The PDK used here is ASAP7 with modified .lib files: the timing, capacitance and power values were changed, while the .lef, .gds and wire RC files are unchanged. All results below are for the modified .lib, and differ from what the original PDK gives.

<file path="src/rtl/ram_bist_pkg.sv">
// Shared types and helpers for the RAM march BIST controller.
package ram_bist_pkg;

    typedef enum logic [2:0] {
        IDLE = 3'd0,
        WR0  = 3'd1,
        RD0  = 3'd2,
        WR1  = 3'd3,
        RD1  = 3'd4,
        DONE = 3'd5
    } bist_state_t;

    // Test pattern for an address: zero-extended address xor seed, optionally inverted.
    // Callers truncate the result to the RAM word width.
    function automatic logic [31:0] pat(input logic [31:0] addr,
                                        input logic [31:0] seed,
                                        input logic        inv);
        logic [31:0] p;
        p = addr ^ seed;
        return inv ? ~p : p;
    endfunction

endpackage

</file>
<file path="src/rtl/ram_bist_checker.sv">
// Read-compare pipeline: registers each issued read, then compares the RAM
// output against the expected pattern one cycle later. Keeps the miscompare
// count and the first failing address.
module ram_bist_checker
    import ram_bist_pkg::*;
#(
    parameter int                    ADDR_WIDTH = 4,
    parameter int                    DATA_WIDTH = 8,
    parameter logic [DATA_WIDTH-1:0] SEED       = 8'hA5
) (
    input  logic                  clk,
    input  logic                  rst_n,
    input  logic                  clear,
    input  logic                  issue_valid,
    input  logic [ADDR_WIDTH-1:0] issue_addr,
    input  logic                  issue_inv,
    input  logic [DATA_WIDTH-1:0] mem_data_out,
    output logic [ADDR_WIDTH+1:0] err_count,
    output logic [ADDR_WIDTH-1:0] fail_addr
);

    logic                  cmp_valid;
    logic [ADDR_WIDTH-1:0] cmp_addr;
    logic                  cmp_inv;
    logic [DATA_WIDTH-1:0] exp_data;
    logic                  miscompare;

    // Expected word for the read that is landing on mem_data_out this cycle.
    always_comb begin
        exp_data   = DATA_WIDTH'(pat(32'(cmp_addr), 32'(SEED), cmp_inv));
        miscompare = cmp_valid && (mem_data_out != exp_data);
    end

    // Compare pipe: capture the read issued this cycle for checking next cycle.
    always_ff @(posedge clk or negedge rst_n) begin
        if (!rst_n) begin
            cmp_valid <= 1'b0;
            cmp_addr  <= '0;
            cmp_inv   <= 1'b0;
        end else if (clear) begin
            cmp_valid <= 1'b0;
            cmp_addr  <= '0;
            cmp_inv   <= 1'b0;
        end else begin
            cmp_valid <= issue_valid;
            cmp_addr  <= issue_addr;
            cmp_inv   <= issue_inv;
        end
    end

    // Error accounting; fail_addr latches only on the first miscompare of a run.
    always_ff @(posedge clk or negedge rst_n) begin
        if (!rst_n) begin
            err_count <= '0;
            fail_addr <= '0;
        end else if (clear) begin
            err_count <= '0;
            fail_addr <= '0;
        end else if (miscompare) begin
            err_count <= err_count + 1'b1;
            if (err_count == '0) begin
                fail_addr <= cmp_addr;
            end
        end
    end

endmodule

</file>
<file path="src/rtl/ram_bist_controller.sv">
// March BIST engine for a single-port synchronous-read RAM.
//
// state | meaning
// IDLE  | waiting for start, RAM port quiet
// WR0   | write P(a) to every address
// RD0   | read every address and compare to P(a), plus one drain cycle
// WR1   | write ~P(a) to every address
// RD1   | read every address and compare to ~P(a), plus one drain cycle
// DONE  | results valid, waiting for start
module ram_bist_controller
    import ram_bist_pkg::*;
#(
    parameter int                    ADDR_WIDTH = 4,
    parameter int                    DATA_WIDTH = 8,
    parameter logic [DATA_WIDTH-1:0] SEED       = 8'hA5
) (
    input  logic                  clk,
    input  logic                  rst_n,
    input  logic                  start,
    output logic                  busy,
    output logic                  done,
    output logic                  pass,
    output logic [ADDR_WIDTH+1:0] err_count,
    output logic [ADDR_WIDTH-1:0] fail_addr,
    output logic [ADDR_WIDTH-1:0] mem_address,
    output logic [DATA_WIDTH-1:0] mem_data_in,
    output logic                  mem_write_en,
    input  logic [DATA_WIDTH-1:0] mem_data_out
);

    localparam logic [ADDR_WIDTH-1:0] LAST_ADDR = '1;

    bist_state_t           state_q;
    bist_state_t           state_d;
    logic [ADDR_WIDTH-1:0] addr_q;
    logic                  drain_q;
    logic                  start_accept;
    logic                  issue_valid;
    logic                  issue_inv;

    assign start_accept = start && ((state_q == IDLE) || (state_q == DONE));

    // State register.
    always_ff @(posedge clk or negedge rst_n) begin
        if (!rst_n) begin
            state_q <= IDLE;
        end else begin
            state_q <= state_d;
        end
    end

    // Next-state logic; write phases end on the last address, read phases after the drain cycle.
    always_comb begin
        state_d = state_q;
        unique case (state_q)
            IDLE, DONE: if (start) state_d = WR0;
            WR0:        if (addr_q == LAST_ADDR) state_d = RD0;
            RD0:        if (drain_q) state_d = WR1;
            WR1:        if (addr_q == LAST_ADDR) state_d = RD1;
            RD1:        if (drain_q) state_d = DONE;
            default:    state_d = IDLE;
        endcase
    end

    // Address counter; in read phases it parks on the last address for the drain cycle.
    always_ff @(posedge clk or negedge rst_n) begin
        if (!rst_n) begin
            addr_q  <= '0;
            drain_q <= 1'b0;
        end else begin
            unique case (state_q)
                WR0, WR1: begin
                    addr_q  <= addr_q + 1'b1;
                    drain_q <= 1'b0;
                end
                RD0, RD1: begin
                    if (drain_q) begin
                        addr_q  <= '0;
                        drain_q <= 1'b0;
                    end else if (addr_q == LAST_ADDR) begin
                        drain_q <= 1'b1;
                    end else begin
                        addr_q <= addr_q + 1'b1;
                    end
                end
                default: begin
                    addr_q  <= '0;
                    drain_q <= 1'b0;
                end
            endcase
        end
    end

    // Outputs and RAM port drive decoded from the current state.
    always_comb begin
        busy         = 1'b0;
        done         = 1'b0;
        pass         = 1'b0;
        mem_address  = '0;
        mem_data_in  = '0;
        mem_write_en = 1'b0;
        issue_valid  = 1'b0;
        issue_inv    = 1'b0;
        unique case (state_q)
            WR0, WR1: begin
                busy         = 1'b1;
                mem_write_en = 1'b1;
                mem_address  = addr_q;
                mem_data_in  = DATA_WIDTH'(pat(32'(addr_q), 32'(SEED), state_q == WR1));
            end
            RD0, RD1: begin
                busy        = 1'b1;
                mem_address = addr_q;
                issue_valid = !drain_q;
                issue_inv   = (state_q == RD1);
            end
            DONE: begin
                done = 1'b1;
                pass = (err_count == '0);
            end
            default: ;
        endcase
    end

    ram_bist_checker #(
        .ADDR_WIDTH (ADDR_WIDTH),
        .DATA_WIDTH (DATA_WIDTH),
        .SEED       (SEED)
    ) u_checker (
        .clk          (clk),
        .rst_n        (rst_n),
        .clear        (start_accept),
        .issue_valid  (issue_valid),
        .issue_addr   (addr_q),
        .issue_inv    (issue_inv),
        .mem_data_out (mem_data_out),
        .err_count    (err_count),
        .fail_addr    (fail_addr)
    );

endmodule
</file>
<file path="config.mk">
export PLATFORM = asap7
export DESIGN_NAME = ram_bist_controller
export DESIGN_NICKNAME = d
export VERILOG_FILES = /design/src/rtl/ram_bist_pkg.sv /design/src/rtl/ram_bist_checker.sv /design/src/rtl/ram_bist_controller.sv
export SDC_FILE = /design/constraint.sdc
export NUM_CORES = 1
export LEC_CHECK = 0
export BUFFER_PORTS_ARGS = -buffer_cell BUFx2_ASAP7_75t_R
export CORE_UTILIZATION = 45
export CORNER = TC
export CTS_BUF_LIST = BUFx4_ASAP7_75t_R BUFx8_ASAP7_75t_R BUFx16f_ASAP7_75t_R
export DETAILED_ROUTE_END_ITERATION = 10
export PLACE_DENSITY_LB_ADDON = 0.3
export SETUP_SLACK_MARGIN = 15.0
export SLEW_MARGIN = 20
export SYNTH_ARGS = -nofsm -noshare
export SYNTH_HDL_FRONTEND = slang
export SYNTH_SLANG_ARGS = --single-unit
export TC_NLDM_LIB_FILES = /design/modified/asap7sc7p5t_AO_RVT_TT_nldm_211120.lib /design/modified/asap7sc7p5t_INVBUF_RVT_TT_nldm_220122.lib /design/modified/asap7sc7p5t_OA_RVT_TT_nldm_211120.lib /design/modified/asap7sc7p5t_SIMPLE_RVT_TT_nldm_211120.lib /design/modified/asap7sc7p5t_SEQ_RVT_TT_nldm_220123.lib
</file>
<file path="constraint.sdc">
# times in ps, capacitances in fF
create_clock -name clk -period 200 [get_ports clk]
set_input_delay 20 -clock clk [delete_from_list [all_inputs] [get_ports clk]]
set_output_delay 20 -clock clk [all_outputs]
set_load 0.5 [all_outputs]
</file>
<file path="asap7_excerpts/config.mk">
# Excerpt of asap7/config.mk
# The design's config.mk overrides what is set with ?=.
export DONT_USE_CELLS          = *x1p*_ASAP7* *xp*_ASAP7*
export DONT_USE_CELLS          += SDF* ICG*
export MIN_ROUTING_LAYER       ?= M2
export MIN_CLK_ROUTING_LAYER   ?= M4
export MAX_ROUTING_LAYER       ?= M7
</file>
<file path="asap7_excerpts/tech.lef">
# Excerpt of asap7/lef/asap7_tech_1x_201209.lef
LAYER M1
  TYPE ROUTING ;
  DIRECTION VERTICAL ;
  PITCH 0.036 ;
  WIDTH 0.018 ;
END M1
LAYER M2
  TYPE ROUTING ;
  DIRECTION HORIZONTAL ;
  WIDTH 0.018 ;
  PITCH 0.045 0.036 ;
END M2
LAYER M3
  TYPE ROUTING ;
  DIRECTION VERTICAL ;
  PITCH 0.036 ;
  WIDTH 0.018 ;
END M3
LAYER M4
  TYPE ROUTING ;
  DIRECTION HORIZONTAL ;
  PITCH 0.048 ;
  WIDTH 0.024 ;
END M4
LAYER M5
  TYPE ROUTING ;
  DIRECTION VERTICAL ;
  PITCH 0.048 ;
  WIDTH 0.024 ;
END M5
LAYER M6
  TYPE ROUTING ;
  DIRECTION HORIZONTAL ;
  PITCH 0.064 ;
  WIDTH 0.032 ;
END M6
LAYER M7
  TYPE ROUTING ;
  DIRECTION VERTICAL ;
  PITCH 0.064 ;
  WIDTH 0.032 ;
  TYPE ROUTING ;
  DIRECTION VERTICAL ;
END M7
# Excerpt of asap7/lef/asap7sc7p5t_28_R_1x_220121a.lef
SITE asap7sc7p5t
  CLASS CORE ;
  SIZE 0.054 BY 0.270 ;
END asap7sc7p5t
</file>
<file path="asap7_excerpts/setRC.tcl">
# Excerpt of asap7/setRC.tcl
# Resistance in kohm and capacitance in fF, per um of wire. Final timing uses extracted values instead.
set_layer_rc -layer M2 -resistance 4.62311E-02 -capacitance 1.84542E-01
set_layer_rc -layer M3 -resistance 3.63251E-02 -capacitance 1.53955E-01
set_layer_rc -layer M4 -resistance 2.03083E-02 -capacitance 1.89434E-01
set_layer_rc -layer M5 -resistance 1.93005E-02 -capacitance 1.71593E-01
set_layer_rc -layer M6 -resistance 1.18619E-02 -capacitance 1.76146E-01
set_layer_rc -layer M7 -resistance 1.25311E-02 -capacitance 1.47030E-01
set_wire_rc -signal -resistance 3.23151E-02 -capacitance 1.73323E-01
set_wire_rc -clock -resistance 5.13971E-02 -capacitance 1.44549E-01
</file>
<file path="asap7_excerpts/modified/cells.lib">
/* Modified .lib (not the original ASAP7 values) */
/* An excerpt, not the whole library; the values are the modified ones that the flow read. Cells:
   for some kinds of gate, the type with the most total area after synthesis of run 1. It also
   covers part of the worst setup path after synthesis of run 1. Delay tables are given for some
   arcs of that path, cut to the rows and columns near its slews and loads. Of an arc's conditions,
   only those that set its delay on the path are kept. Further tables are examples, with their first
   few index points only. All files have the units and conditions of the first. Other cells,
   attributes and tables are omitted. */
/* /design/modified/asap7sc7p5t_AO_RVT_TT_nldm_211120.lib (modified) */
library (asap7sc7p5t_AO_RVT_TT_nldm_211120) {
  delay_model : table_lookup;
  capacitive_load_unit (1,ff);
  leakage_power_unit : "1pW";
  time_unit : "1ps";
  voltage_unit : "1V";
  nom_voltage : 0.7;
  lu_table_template (delay_template_7x7_x1) {
    variable_1 : input_net_transition;
    variable_2 : total_output_net_capacitance;
  }
  cell (AO21x1_ASAP7_75t_R) {
    area : 0.08748;
    leakage_power () {
      value : 209.906;
    }
    pin (Y) {
      direction : output;
      function : "(A1 * A2) + (B)";
      max_capacitance : 46.08;
    }
    pin (A1) {
      direction : input;
      capacitance : 0.45038;
    }
    pin (A2) {
      direction : input;
      capacitance : 0.461716;
    }
    pin (B) {
      direction : input;
      capacitance : 0.462297;
    }
  }
  cell (AO221x2_ASAP7_75t_R) {
    area : 0.16038;
    pin (Y) {
      direction : output;
      function : "(A1 * A2) + (B1 * B2) + (C)";
      max_capacitance : 92.16;
      timing () {
        related_pin : "A2";
        timing_sense : positive_unate;
        timing_type : combinational;
        when : "(A1 * !B1 * !B2 * !C)";
        cell_rise (delay_template_7x7_x1) {
          index_1 ("5, 10, 20");
          index_2 ("1.44, 2.88, 5.76");
          values ( \
            "22.4861, 25.5066, 30.5196", \
            "23.336, 26.3583, 31.3568", \
            "24.9589, 27.9703, 32.9917" \
          );
        }
      }
    }
    pin (A1) {
      direction : input;
      capacitance : 0.381794;
    }
    pin (A2) {
      direction : input;
      capacitance : 0.354079;
    }
    pin (B1) {
      direction : input;
      capacitance : 0.419223;
    }
    pin (B2) {
      direction : input;
      capacitance : 0.39262;
    }
    pin (C) {
      direction : input;
      capacitance : 0.389839;
    }
  }
}
/* /design/modified/asap7sc7p5t_INVBUF_RVT_TT_nldm_220122.lib (modified) */
library (asap7sc7p5t_INVBUF_RVT_TT_nldm_211120) {
  lu_table_template (delay_template_7x7_x1) {
    variable_1 : input_net_transition;
    variable_2 : total_output_net_capacitance;
  }
  power_lut_template (power_template_7x7_x1) {
    variable_1 : input_transition_time;
    variable_2 : total_output_net_capacitance;
  }
  cell (BUFx6f_ASAP7_75t_R) {
    area : 0.1458;
    leakage_power () {
      value : 392.901;
    }
    pin (Y) {
      direction : output;
      function : "A";
      max_capacitance : 184.32;
      timing () {
        related_pin : "A";
        timing_sense : positive_unate;
        timing_type : combinational;
        cell_rise (delay_template_7x7_x1) {
          index_1 ("5, 10, 20");
          index_2 ("2.88, 5.76, 11.52");
          values ( \
            "15.1296, 17.6237, 22.0038", \
            "16.9125, 19.4015, 23.7878", \
            "20.3173, 22.7962, 27.1643" \
          );
        }
      }
    }
    pin (A) {
      direction : input;
      capacitance : 0.998382;
    }
  }
  cell (INVx1_ASAP7_75t_R) {
    area : 0.04374;
    leakage_power () {
      value : 66.5064;
    }
    pin (Y) {
      direction : output;
      function : "!A";
      max_capacitance : 46.08;
      timing () {
        related_pin : "A";
        timing_sense : negative_unate;
        timing_type : combinational;
        cell_rise (delay_template_7x7_x1) {
          index_1 ("5, 10");
          index_2 ("0.72, 1.44");
          values ( \
            "4.48965, 6.39681", \
            "5.65458, 7.55034" \
          );
        }
      }
      internal_power () {
        related_pin : "A";
        rise_power (power_template_7x7_x1) {
          index_1 ("5, 10, 20");
          index_2 ("0.72, 1.44, 2.88");
          values ( \
            "0.207895, 0.213334, 0.217009", \
            "0.198765, 0.203897, 0.205468", \
            "0.195564, 0.198808, 0.205256" \
          );
        }
      }
    }
    pin (A) {
      direction : input;
      capacitance : 0.489743;
    }
  }
}
/* /design/modified/asap7sc7p5t_OA_RVT_TT_nldm_211120.lib (modified) */
library (asap7sc7p5t_OA_RVT_TT_nldm_211120) {
  lu_table_template (delay_template_7x7_x1) {
    variable_1 : input_net_transition;
    variable_2 : total_output_net_capacitance;
  }
  cell (OA211x2_ASAP7_75t_R) {
    area : 0.11664;
    leakage_power () {
      value : 251.929;
    }
    pin (Y) {
      direction : output;
      function : "(A1 * B * C) + (A2 * B * C)";
      max_capacitance : 92.16;
      timing () {
        related_pin : "A1";
        timing_sense : positive_unate;
        timing_type : combinational;
        cell_rise (delay_template_7x7_x1) {
          index_1 ("5, 10");
          index_2 ("1.44, 2.88");
          values ( \
            "16.932, 19.6266", \
            "17.8389, 20.5369" \
          );
        }
      }
    }
    pin (A1) {
      direction : input;
      capacitance : 0.42464;
    }
    pin (A2) {
      direction : input;
      capacitance : 0.44971;
    }
    pin (B) {
      direction : input;
      capacitance : 0.342616;
    }
    pin (C) {
      direction : input;
      capacitance : 0.351875;
    }
  }
}
/* /design/modified/asap7sc7p5t_SIMPLE_RVT_TT_nldm_211120.lib (modified) */
library (asap7sc7p5t_SIMPLE_RVT_TT_nldm_211120) {
  lu_table_template (delay_template_7x7_x1) {
    variable_1 : input_net_transition;
    variable_2 : total_output_net_capacitance;
  }
  power_lut_template (power_template_7x7_x1) {
    variable_1 : input_transition_time;
    variable_2 : total_output_net_capacitance;
  }
  cell (AND3x1_ASAP7_75t_R) {
    area : 0.08748;
    leakage_power () {
      value : 175.322;
    }
    pin (Y) {
      direction : output;
      function : "(A * B * C)";
      max_capacitance : 46.08;
    }
    pin (A) {
      direction : input;
      capacitance : 0.572062;
    }
    pin (B) {
      direction : input;
      capacitance : 0.536425;
    }
    pin (C) {
      direction : input;
      capacitance : 0.535721;
    }
  }
  cell (AND3x2_ASAP7_75t_R) {
    area : 0.10206;
    pin (Y) {
      direction : output;
      function : "(A * B * C)";
      max_capacitance : 92.16;
      timing () {
        related_pin : "B";
        timing_sense : positive_unate;
        timing_type : combinational;
        cell_rise (delay_template_7x7_x1) {
          index_1 ("10, 20, 40");
          index_2 ("1.44, 2.88, 5.76");
          values ( \
            "25.863, 29.6285, 35.8778", \
            "27.9288, 31.6784, 37.9221", \
            "31.8486, 35.6155, 41.8622" \
          );
        }
      }
    }
    pin (A) {
      direction : input;
      capacitance : 0.572744;
    }
    pin (B) {
      direction : input;
      capacitance : 0.534281;
    }
    pin (C) {
      direction : input;
      capacitance : 0.566591;
    }
  }
  cell (AND4x1_ASAP7_75t_R) {
    area : 0.10206;
    pin (Y) {
      direction : output;
      function : "(A * B * C * D)";
      max_capacitance : 46.08;
      timing () {
        related_pin : "C";
        timing_sense : positive_unate;
        timing_type : combinational;
        cell_rise (delay_template_7x7_x1) {
          index_1 ("10, 20");
          index_2 ("1.44, 2.88, 5.76");
          values ( \
            "30.5253, 36.7387, 47.6773", \
            "32.1464, 38.3536, 49.2835" \
          );
        }
      }
    }
    pin (A) {
      direction : input;
      capacitance : 0.576781;
    }
    pin (B) {
      direction : input;
      capacitance : 0.535945;
    }
    pin (C) {
      direction : input;
      capacitance : 0.532825;
    }
    pin (D) {
      direction : input;
      capacitance : 0.550746;
    }
  }
  cell (NAND2x1_ASAP7_75t_R) {
    area : 0.08748;
    leakage_power () {
      value : 111.307;
    }
    pin (Y) {
      direction : output;
      function : "(!A) + (!B)";
      max_capacitance : 46.08;
      timing () {
        related_pin : "A";
        timing_sense : negative_unate;
        timing_type : combinational;
        cell_rise (delay_template_7x7_x1) {
          index_1 ("5, 10, 20");
          index_2 ("0.72, 1.44, 2.88");
          values ( \
            "9.13185, 11.7403, 16.8281", \
            "10.6414, 13.3355, 18.4063", \
            "13.8606, 16.504, 21.6375" \
          );
        }
      }
    }
    pin (A) {
      direction : input;
      capacitance : 0.673324;
    }
    pin (B) {
      direction : input;
      capacitance : 0.673425;
    }
  }
  cell (NOR2x1_ASAP7_75t_R) {
    area : 0.08748;
    leakage_power () {
      value : 116.529;
    }
    pin (Y) {
      direction : output;
      function : "(!A * !B)";
      max_capacitance : 46.08;
      timing () {
        related_pin : "A";
        timing_sense : negative_unate;
        timing_type : combinational;
        cell_rise (delay_template_7x7_x1) {
          index_1 ("5, 10, 20");
          index_2 ("0.72, 1.44");
          values ( \
            "8.83134, 11.501", \
            "10.2621, 12.9529", \
            "12.5337, 15.5278" \
          );
        }
      }
      internal_power () {
        related_pin : "B";
        rise_power (power_template_7x7_x1) {
          index_1 ("5, 10, 20");
          index_2 ("0.72, 1.44");
          values ( \
            "0.291944, 0.297665", \
            "0.282688, 0.291492", \
            "0.276333, 0.281024" \
          );
        }
      }
    }
    pin (A) {
      direction : input;
      capacitance : 0.720979;
    }
    pin (B) {
      direction : input;
      capacitance : 0.73237;
    }
  }
  cell (OR3x1_ASAP7_75t_R) {
    area : 0.08748;
    leakage_power () {
      value : 173.864;
    }
    pin (Y) {
      direction : output;
      function : "(A) + (B) + (C)";
      max_capacitance : 46.08;
    }
    pin (A) {
      direction : input;
      capacitance : 0.449547;
    }
    pin (B) {
      direction : input;
      capacitance : 0.420327;
    }
    pin (C) {
      direction : input;
      capacitance : 0.420544;
    }
  }
  cell (OR5x1_ASAP7_75t_R) {
    area : 0.11664;
    pin (Y) {
      direction : output;
      function : "(A) + (B) + (C) + (D) + (E)";
      max_capacitance : 46.08;
      timing () {
        related_pin : "E";
        timing_sense : positive_unate;
        timing_type : combinational;
        cell_rise (delay_template_7x7_x1) {
          index_1 ("10, 20");
          index_2 ("0.72, 1.44, 2.88");
          values ( \
            "16.2506, 18.9049, 23.7129", \
            "19.0209, 21.6424, 26.4086" \
          );
        }
      }
    }
    pin (A) {
      direction : input;
      capacitance : 0.392662;
    }
    pin (B) {
      direction : input;
      capacitance : 0.356947;
    }
    pin (C) {
      direction : input;
      capacitance : 0.355685;
    }
    pin (D) {
      direction : input;
      capacitance : 0.356163;
    }
    pin (E) {
      direction : input;
      capacitance : 0.384517;
    }
  }
  cell (TIEHIx1_ASAP7_75t_R) {
    area : 0.04374;
    leakage_power () {
      value : 0.815455;
    }
    pin (H) {
      direction : output;
      function : "1";
    }
  }
  cell (XNOR2x1_ASAP7_75t_R) {
    area : 0.17496;
    pin (Y) {
      direction : output;
      function : "(A * B) + (!A * !B)";
      max_capacitance : 46.08;
      timing () {
        related_pin : "A";
        timing_sense : positive_unate;
        timing_type : combinational;
        when : "B";
        cell_rise (delay_template_7x7_x1) {
          index_1 ("20, 40, 80");
          index_2 ("0.72, 1.44, 2.88");
          values ( \
            "16.267, 17.6772, 20.1257", \
            "19.8224, 21.3419, 23.8055", \
            "24.8019, 26.2938, 28.8124" \
          );
        }
      }
    }
    pin (A) {
      direction : input;
      capacitance : 1.51956;
    }
    pin (B) {
      direction : input;
      capacitance : 1.51635;
    }
  }
  cell (XNOR2x2_ASAP7_75t_R) {
    area : 0.16038;
    leakage_power () {
      value : 196.326;
    }
    pin (Y) {
      direction : output;
      function : "(A * B) + (!A * !B)";
      max_capacitance : 92.16;
    }
    pin (A) {
      direction : input;
      capacitance : 0.972655;
    }
    pin (B) {
      direction : input;
      capacitance : 0.940348;
    }
  }
}
/* /design/modified/asap7sc7p5t_SEQ_RVT_TT_nldm_220123.lib (modified) */
library (asap7sc7p5t_SEQ_RVT_TT_nldm_220123) {
  lu_table_template (delay_template_7x7) {
    variable_1 : input_net_transition;
    variable_2 : total_output_net_capacitance;
  }
  power_lut_template (passive_power_template_7x1) {
    variable_1 : input_transition_time;
  }
  cell (DFFASRHQNx1_ASAP7_75t_R) {
    area : 0.37908;
    leakage_power () {
      value : 464.574;
    }
    pin (QN) {
      direction : output;
      function : "IQN";
      max_capacitance : 46.08;
      timing () {
        related_pin : "CLK";
        timing_sense : non_unate;
        timing_type : rising_edge;
        cell_rise (delay_template_7x7) {
          index_1 ("5, 10");
          index_2 ("2.88, 5.76");
          values ( \
            "52.0013, 63.287", \
            "53.3843, 64.6707" \
          );
        }
      }
    }
    pin (CLK) {
      direction : input;
      capacitance : 0.337916;
      internal_power () {
        when : "(!D * !RESETN * !SETN * !QN)";
        rise_power (passive_power_template_7x1) {
          index_1 ("5, 10, 20");
          values ( \
            "0.435233, 0.430496, 0.422542" \
          );
        }
      }
    }
    pin (D) {
      direction : input;
      capacitance : 0.410026;
    }
    pin (RESETN) {
      direction : input;
      capacitance : 0.540047;
    }
    pin (SETN) {
      direction : input;
      capacitance : 0.787999;
    }
    ff (IQN,IQNN) {
      clear : "!SETN";
      clocked_on : "CLK";
      next_state : "!D";
      preset : "!RESETN";
    }
  }
}
</file>
Results with the modified .lib:
==> Use of the excerpt's cells after synthesis of run 1 <==
{ "synth_cells_by_type": {"columns": ["cell_type", "count", "area_um2"], "rows": [
  ["DFFASRHQNx1", 24, 9.098],
  ["INVx1", 25, 1.094],
  ["NOR2x1", 12, 1.050],
  ["XNOR2x2", 6, 0.962],
  ["AND3x1", 10, 0.875],
  ["BUFx6f", 6, 0.875],
  ["NAND2x1", 9, 0.787],
  ["OR3x1", 9, 0.787],
  ["AO21x1", 7, 0.612],
  ["OA211x2", 5, 0.583],
  ["XNOR2x1", 3, 0.525],
  ["AND3x2", 3, 0.306],
  ["OR5x1", 2, 0.233],
  ["AND4x1", 2, 0.204],
  ["AO221x2", 1, 0.160],
  ["TIEHIx1", 1, 0.044],
  ["other types (18)", 38, 4.636],
  ["all cells", 163, 22.832]
]} }

==> Cell delays on the worst setup path before layout of run 1 <==
OpenSTA, ideal clock, no wires.
{ "synth_path_start": {"path_kind": "reg2reg", "launch_clk_at_ps": 0.0} }
{ "synth_path_arcs": {"columns": ["cell_type", "arc", "edge_in_out", "in_slew_ps", "load_fF", "arc_delay_ps", "t_out_ps"], "rows": [
  ["DFFASRHQNx1", "CLK->QN", "rise->rise", 0.0, 3.50, 53.0, 53.0],
  ["XNOR2x1", "A->Y", "rise->rise", 35.5, 0.53, 18.6, 71.7],
  ["AND4x1", "C->Y", "rise->rise", 13.2, 1.48, 31.2, 102.9],
  ["AO221x2", "A2->Y", "rise->rise", 18.9, 3.26, 28.5, 131.4],
  ["OR5x1", "E->Y", "rise->rise", 16.6, 1.31, 20.3, 151.6],
  ["AND3x2", "B->Y", "rise->rise", 12.8, 0.41, 23.8, 175.4]
]} }
{ "synth_capture": {"t_arrival_ps": 175.4, "t_required_ps": 184.8, "slack_ps": 9.5} }

Results with the modified .lib:
==> results of run 1 <==
[what timing repair did]
action                     4_1_cts  5_1_grt
setup endpoints to repair       20       27
hold buffers                     3        0
pin swaps                       16        7
hold endpoints to repair        27        0
gates resized for setup         18       12
setup buffers                   14        6
[state kept, by name (all words and copies together), names as in the netlist]
name and flops:
drain_q 1, u_checker.err_count 6, u_checker.cmp_inv 1, u_checker.fail_addr 4
u_checker.cmp_addr 4, addr_q 4, u_checker.cmp_valid 1, state_q 3
[final cells by class]
type | instances | area, µm²
fillers | 277 | 19.1
clock buffers | 3 | 0.306
repair buffers | 68 | 5.96
multi-input cells | 100 | 11.4
clock inverters | 1 | 0.0729
tie cells | 24 | 1.05
inverters | 25 | 1.17
well taps | 52 | 1.52
flip-flops and latches | 24 | 9.10
[cells in the mapped netlist (all sizes together)]
| cell | count |
|---|---|
| AND3 | 13 |
| AND4 | 2 |
| AND2 | 2 |
| AO221 | 1 |
| AO21 | 7 |
| XNOR2 | 9 |
| NAND2 | 9 |
| AOI21 | 2 |
| TIEHI | 1 |
| OR4 | 1 |
| XOR2 | 6 |
| DFFASRHQN | 24 |
| OA211 | 5 |
| OAI21 | 5 |
| BUF | 13 |
| OR5 | 3 |
| AOI221 | 1 |
| OR2 | 3 |
| INV | 25 |
| OR3 | 9 |
| NOR2 | 13 |
| NAND3 | 1 |
| AND5 | 2 |
| AO31 | 1 |
| OA22 | 1 |
| OA21 | 4 |
[power breakdown]
part	total (mW)	internal, mW	switching, mW	leakage [nW]
clock network	0.0723	0.0366	0.0357	0.444
logic	0.760	0.540	0.220	24.5
registers	0.389	0.341	0.0473	6.28
[worst paths after layout]
path,slack (ps),end,cells after the start,startpoint
min,7,state_q[2]$_DFFE_PN0P_,4,start
min reg2reg,55,u_checker.fail_addr[1]$_DFFE_PN0P_,2,u_checker.fail_addr[1]$_DFFE_PN0P_
max,-28,mem_data_in[3],4,state_q[1]$_DFFE_PN0P_
min in group asynchronous,12,u_checker.err_count[4]$_DFFE_PN0P_,3,rst_n
max in group asynchronous,168,addr_q[1]$_DFFE_PN0P_,3,rst_n
max reg2reg,-0.6,u_checker.err_count[1]$_DFFE_PN0P_,5,u_checker.cmp_addr[3]$_DFF_PN0_
[worst reg2reg max path: stages (launching register included)]
cell and delay, ps:
DFFASRHQNx1 58, XNOR2x2 24, AND4x1 32, AOI221x1 31, NAND2x1 18, AND3x2 25
[layer usage]
metal  GRT usage [%]  wire [µm]
M7                 0          0
M4              2.97         42
M5              2.15         13
M6                 0          0
M3              13.7        232
M2              13.6        158
[cell families (layout without fill, tap and decap cells)]
group	count (synthesis)	count (layout)	share of synthesized area, %
other cells	1	24	0.192
simple gates	58	58	24.3
xor+xnor	15	15	10.9
compound gates	27	27	13.9
buf+inv	38	97	10.9
flops	24	24	39.8
==> impl_metrics.yaml, run 1 <==
timing:
  period_minus_slack_ps: 228
  tightest_slew_ps: 82.8
  final.period_utilization_pct: 114
  setup_viol: 16
  hold_violations: 0
  rsz0062_at_grt: "yes"
  fmax_mhz: 4380
  clock_skew_ps: 2.53
  slew_headroom_pct: 74.1
  layout_setup_ws_ps: -28.4
  whs_ps: 6.68
  slew_viol_final: 0
  fin_setup_tns_ps: -288
cells_and_area:
  final_util_pct: 61.6
  instances_no_fill: 297
  layout_commonest_cell: "BUFx3"
  area_delta_synth_final_pct: 33.9
  final_net_count: 257
  final_cell_mix: "BUFx3, DFFASRHQNx1, TIEHIx1, BUFx2, INVx1"
  final_area_um2: 30.6
  drive_gt1_share_pct: 44.5
  diodes: 0
place:
  dp.cells: 270
  gp_congestion: 0.522
  place_hpwl_um: 328
  dp_slack_ps: 3.16
  postPlaceCellArea_um2: 27.4
  io_buffer_count: 36
critical_path:
  cp-start-kind: "flip-flop"
  cp-end-kind: "primary output"
  worstPathMaxFanout: 5
  cp.arrival_ps: 208
  required_ps: 180
  cp_cell_sequence: "BUFx6f -> XOR2x2 -> AND3x1 -> BUFx3"
  cpPeakStageDelay_ps: 64
  path_buf_inv: 2
  crit_family: "flip-flops"
  crit_type: "flip-flop to primary output"
  critical_path.slowest_cell: "DFFASRHQNx1"
floorplan:
  die_x_um: 9.12
  die-area_um2: 83.2
  core_area_um2: 49.7
  rows: 26
  pin_count: 37
  start_util_pct: 46.0
  die_h_um: 9.12
synthesis:
  yosys_warnings: 1
  syn_inst: 163
  synth.area.top_cells: "DFFASRHQNx1, INVx1, NOR2x1, XNOR2x2, AND3x1"
  seq_area_frac_synth_pct: 39.8
  synth-seq-cells: 24
  synth_top_area_cell: "DFFASRHQNx1"
  synth.distinct_cells: 34
  syn-cell-area_um2: 22.8
  synth.top_cell.area_share_pct: 39.8
  synth.avg_cell_area_um2: 0.140
global_routing:
  grt_pass1_wl_um: 717
  grt_pass1_vias: 1554
  overflow: 0
  grt_max_degree: 25
  grt_use_total_pct: 6.65
detailed_routing:
  wl_um: 447
  postRouteAntennaNets: 0
  drcViolationCount: 0
  firstDrtPassIters: 3
  viasPerCell: 5.64
  vias: 1674
  drt_iter0_drc: 22
  wl_per_cell_um: 1.51
cts:
  path_clk_slew_ps: 22
  cts_sinks: 24
  clock_latency_ps: 53
  cts.path.max_buffers: 2
  cts_tree: "done"
  cts_max_level: 1
  clockRootBuffer: "BUFx4"
  cts_inserted_buffers: 3
power:
  ir_worst_vdd_mv: 7.28
  p_total_mw: 1.22
  power.leakage_nw: 31.2
  power_density_nw_per_um2: 39900
hold_path:
  hold_path_class: "input pin to flip-flop"
status:
  status: "complete, but fails checks"
  violations: "negative setup slack"
flow_run:
  drv_cap: 0
Note: power is estimated with default switching activity, not from simulation.
==> run 2, diff against run 1 <==
- BUFFER_PORTS_ARGS: -buffer_cell BUFx2_ASAP7_75t_R -> not set
- DONT_BUFFER_PORTS: not set -> 1
Results with the modified .lib:
==> run 2 against run 1 <==
Compared with the run above: the run still ends with negative setup slack unresolved; clock skew is 0.16 ps lower; sequential power is 2% lower; combinational power is 16% lower; register-to-register slack hardly changed; fmax is 11% higher; core utilization is 4.6 points lower; final cell count is 11% lower; count of clock-buffer cells in the layout is 1 higher; first-iteration DRC count is 45% lower; die area stayed put; setup slack better by 22 ps.
==> impl_metrics.yaml, run 2 (synthesis results as in run 1) <==
cells_and_area:
  multi_input_area_um2: 11.5
  n_fill_cell: 260
  largest_reg_flops: 6
  diodes: 0
  area_delta_synth_final_pct: 24.0
  final_util_pct: 57.0
  final_net_count: 225
  drive_gt1_share_pct: 36.6
  ff_latch_area_um2: 9.10
  top_register: "u_checker.err_count"
  final_cell_mix: "DFFASRHQNx1, TIEHIx1, INVx1, BUFx3, NOR2x1"
power:
  p_clk_share_pct: 7.9
  internal_power_mw: 0.827
  p_switching_mw: 0.282
  seq_power_share_pct: 34.5
  power_density_nw_per_um2: 39200
  p_total_mw: 1.11
  comb_power_share_pct: 57.6
  ir_worst_vdd_mv: 7.28
  switching_share_pct: 25.4
  power.leakage_nw: 28.6
detailed_routing:
  drt_iter0_drc: 12
  postRouteAntennaNets: 0
  m3_wirelength_um: 227
  m4WireLength_um: 42
  wl_um: 437
  viasPerCell: 5.95
  vias: 1578
  drcViolationCount: 0
  firstDrtPassIters: 3
  drt-m2-wl_um: 149
  wl_per_cell_um: 1.65
cts:
  cts_inserted_buffers: 3
  path_clk_slew_ps: 22
  clock_latency_ps: 53
  cts_sinks: 24
  clockRootBuffer: "BUFx4"
  cts.path.max_buffers: 2
  cts_max_level: 1
  cts_tree: "done"
timing:
  fin_setup_tns_ps: -43.5
  tightest_slew_ps: 52.5
  rsz0062_at_grt: "yes"
  period_minus_slack_ps: 206
  hold_violations: 0
  final.period_utilization_pct: 103
  setup_viol: 12
  slew_viol_final: 0
  clock_skew_ps: 2.38
  fmax_mhz: 4850
  layout_setup_ws_ps: -6.24
  whs_ps: 6.02
  slew_headroom_pct: 83.6
floorplan:
  core_area_um2: 49.7
  die_x_um: 9.12
  die_h_um: 9.12
  pin_count: 37
  rows: 26
  start_util_pct: 46.0
  die-area_um2: 83.2
status:
  status: "complete, but fails checks"
  violations: "negative setup slack"
global_routing:
  grt_pass1_vias: 1550
  overflow: 0
  grt_pass1_wl_um: 706
  grt_use_total_pct: 6.55
  grt_max_degree: 16
place:
  gp_congestion: 0.560
  place_hpwl_um: 314
  dp_slack_ps: 2.94
  io_buffer_count: 0
critical_path:
  crit_type: "flip-flop to primary output"
  cp.arrival_ps: 186
  required_ps: 180
  worstPathMaxFanout: 8
  cp-start-kind: "flip-flop"
  cp-end-kind: "primary output"
flow_run:
  drv_cap: 0
hold_path:
  hold_path_class: "input pin to flip-flop"
==> run 2: cell count changes in the layout (fill, tap and decap cells not counted), sizes merged <==
cell  previous run  this run
INV             26        25
BUF             71        40
==> run 2: cell type report <==
| type | count | area share [%] |
|---|---|---|
| Timing Repair Buffer | 36 | 12.6 |
| Inverter | 25 | 4.07 |
| Sequential cell | 24 | 32.1 |
| Clock buffer | 4 | 1.70 |
| Multi-Input combinational cell | 100 | 40.5 |
| Tap cell | 52 | 5.36 |
| Tie cell | 24 | 3.71 |
==> run 2: worst paths after layout <==
path / depth (start not counted) / endpoint / slack (ps) / from
setup / recovery: 3 / mem_data_in[3] / -6 / state_q[1]$_DFFE_PN0P_
hold reg to reg: 2 / u_checker.fail_addr[3]$_DFFE_PN0P_ / 55 / u_checker.fail_addr[3]$_DFFE_PN0P_
max in group asynchronous: 5 / u_checker.cmp_addr[0]$_DFF_PN0_ / 125 / rst_n
hold / removal: 4 / u_checker.err_count[4]$_DFFE_PN0P_ / 6 / mem_data_out[4]
setup reg to reg: 5 / u_checker.err_count[3]$_DFFE_PN0P_ / -0.4 / u_checker.cmp_addr[3]$_DFF_PN0_
min in group asynchronous: 4 / u_checker.cmp_addr[1]$_DFF_PN0_ / 16 / rst_n
==> run 2: what timing repair did <==
item	in CTS	in global routing
gates resized for setup	13	5
setup buffers	18	4
setup endpoints to repair	20	27
hold endpoints to repair	40	0
pin swaps	21	7
hold buffers	8	0
==> run 2: worst max-delay path, cell delays in order (launching register included) <==
cell and delay [ps]:
DFFASRHQNx1 59, BUFx6f 28, XOR2x2 24, AND3x1 21
==> run 2: stage by stage <==
stage               area [µm²]  instances
global placement          24.5        231
global route              28.3        265
detailed placement        24.5        231
floorplan                 23.8        186
CTS                       27.7        261
finish                    28.3        265
==> run 2: metal layers <==
| layer | track usage, % | share of wire (%) | vias to the layer above |
|---|---|---|---|
| M6 | 0 | 0 | 0 |
| M2 | 13.0 | 34 | 859 |
| M4 | 2.68 | 9.6 | 17 |
| M1 | - | - | 597 |
| M7 | 0 | 0 | - |
| M3 | 13.9 | 52 | 105 |
| M5 | 2.15 | 3.9 | 0 |
==> run 2: power by group through the flow <==
| stage | logic [mW] | clock network, mW | registers (mW) |
|---|---|---|---|
| 2_1_floorplan | 0.531 | 0 | 0.393 |
| 3_3_place_gp | 0.501 | 0 | 0.397 |
| 3_5_place_dp | 0.508 | 0 | 0.400 |
| 4_1_cts | 0.615 | 0.0889 | 0.381 |
| 5_1_grt | 0.663 | 0.0926 | 0.385 |
| 6_report | 0.639 | 0.0874 | 0.382 |
==> run 3, diff against run 2 <==
- CORE_MARGIN: not set -> 1.2
Results with the modified .lib:
==> run 3 against run 2 <==
Compared with the run above: the run still ends with negative setup slack unresolved; combinational power rose by 1%; setup slack improved by 2.3 ps; count of clock-buffer cells in the layout did not move; register-to-register slack barely moved; hold slack got worse by 0.16 ps; sequential cell count did not move.
==> impl_metrics.yaml, run 3 (synthesis results as in run 1) <==
detailed_routing:
  firstDrtPassIters: 4
  vias: 1635
  postRouteAntennaNets: 0
  wl_um: 469
  drt_iter0_drc: 20
  drcViolationCount: 0
  viasPerCell: 6.15
  wl_per_cell_um: 1.76
timing:
  layout_setup_ws_ps: -3.92
  clock_skew_ps: 2.69
  slew_headroom_pct: 82.0
  tightest_slew_ps: 57.6
  setup_viol: 5
  hold_violations: 0
  rsz0062_at_grt: "yes"
  slew_viol_final: 0
  period_minus_slack_ps: 204
  final.period_utilization_pct: 102
  fmax_mhz: 4900
critical_path:
  crit_type: "flip-flop to primary output"
  cp-start-kind: "flip-flop"
  cp.arrival_ps: 184
  cp-end-kind: "primary output"
  worstPathMaxFanout: 3
  required_ps: 180
global_routing:
  grt_pass1_vias: 1559
  grt_pass1_wl_um: 745
  grt_max_degree: 17
  overflow: 0
  grt_use_total_pct: 6.55
power:
  p_clk_share_pct: 7.9
  p_switching_mw: 0.288
  switching_share_pct: 25.9
  internal_power_mw: 0.826
  ir_worst_vdd_mv: 7.54
  p_total_mw: 1.11
  seq_power_share_pct: 34.2
  comb_power_share_pct: 57.9
  power.leakage_nw: 29.1
  power_density_nw_per_um2: 39100
cells_and_area:
  diodes: 0
  final_net_count: 228
  multi_input_area_um2: 11.5
  final_util_pct: 59.8
  n_fill_cell: 233
  layout_commonest_cell: "BUFx3"
  final_cell_mix: "BUFx3, DFFASRHQNx1, TIEHIx1, INVx1, NOR2x1"
  ff_latch_area_um2: 9.10
  largest_reg_flops: 6
  area_delta_synth_final_pct: 25.0
  drive_gt1_share_pct: 38.0
  top_register: "u_checker.err_count"
place:
  place_hpwl_um: 329
  gp_congestion: 0.542
  io_buffer_count: 0
cts:
  path_clk_slew_ps: 22
  cts_tree: "done"
  cts_sinks: 24
  cts_inserted_buffers: 3
  clock_latency_ps: 53
  cts_max_level: 1
  cts.path.max_buffers: 2
  clockRootBuffer: "BUFx4"
floorplan:
  die_x_um: 9.52
  pin_count: 37
  core_area_um2: 47.7
  rows: 25
  die-area_um2: 90.7
  die_h_um: 9.52
  start_util_pct: 47.8
status:
  violations: "negative setup slack"
  status: "complete, but fails checks"
flow_run:
  drv_cap: 0
hold_path:
  hold_path_class: "input pin to flip-flop"
[run 3: final cells by class]
cell class                      count  area share (%)
Clock buffer                        4            1.69
Inverter                           25            4.14
Multi-Input combinational cell    100            40.3
Sequential cell                    24            31.9
Tap cell                           50            5.11
Tie cell                           24            3.68
Timing Repair Buffer               39            13.2
[run 3: power by group through the flow]
stage	combinational [mW]	sequential (mW)	clock (mW)
after global placement	0.508	0.396	0
after global routing	0.671	0.384	0.0945
after floorplan	0.531	0.393	0
after CTS	0.618	0.381	0.0887
final	0.646	0.381	0.0879
after detailed placement	0.512	0.399	0
[run 3: timing repair]
item | 4_1_cts | 5_1_grt
setup buffers | 19 | 5
gates resized for setup | 15 | 4
endpoints found under the hold margin | 40 | 0
endpoints found under the setup margin | 21 | 26
pin swaps | 25 | 18
hold buffers | 8 | 0
[run 3: metal layers]
layer,vias up,wire (µm),global-route usage [%]
M7,-,0,0
M6,0,0,0
M5,0,19,1.61
M4,28,51,2.65
M3,107,246,14.6
M2,898,152,12.7
M1,602,-,-
[run 3: worst max-delay path: stages, from the launching register on]
cell,delay [ps]
DFFASRHQNx1,51
INVx2,8
OR5x2,45
OR3x1,22
INVx1,5
[run 3: path summary, 6_finish.rpt]
| path | from | slack, ps | cells after the start | end |
|---|---|---|---|---|
| max in group asynchronous | rst_n | 124 | 5 | u_checker.cmp_addr[0]$_DFF_PN0_ |
| worst min-delay path | mem_data_out[4] | 6 | 4 | u_checker.err_count[4]$_DFFE_PN0P_ |
| worst max register to register | u_checker.cmp_addr[0]$_DFF_PN0_ | 0.01 | 5 | u_checker.err_count[1]$_DFFE_PN0P_ |
| min in group asynchronous | rst_n | 16 | 4 | addr_q[3]$_DFFE_PN0P_ |
| worst min register to register | u_checker.fail_addr[0]$_DFFE_PN0P_ | 55 | 2 | u_checker.fail_addr[0]$_DFFE_PN0P_ |
| worst max-delay path | u_checker.err_count[2]$_DFFE_PN0P_ | -4 | 4 | pass |
[run 3: metrics by stage]
stage / setup TNS [ps] / hold slack (ps) / setup slack (ps) / area, µm² / instances
2_1_floorplan: 0 / 3.07 / 10.2 / 23.8 / 186
6_report: -14.7 / 5.86 / -3.92 / 28.5 / 266
4_1_cts: -8.07 / 4.63 / -4.63 / 27.9 / 261
3_3_place_gp: 0 / 3.54 / 7.45 / 24.5 / 230
3_5_place_dp: 0 / 3.54 / 1.32 / 24.5 / 230
5_1_grt: -95.9 / 4.98 / -8.72 / 28.5 / 266
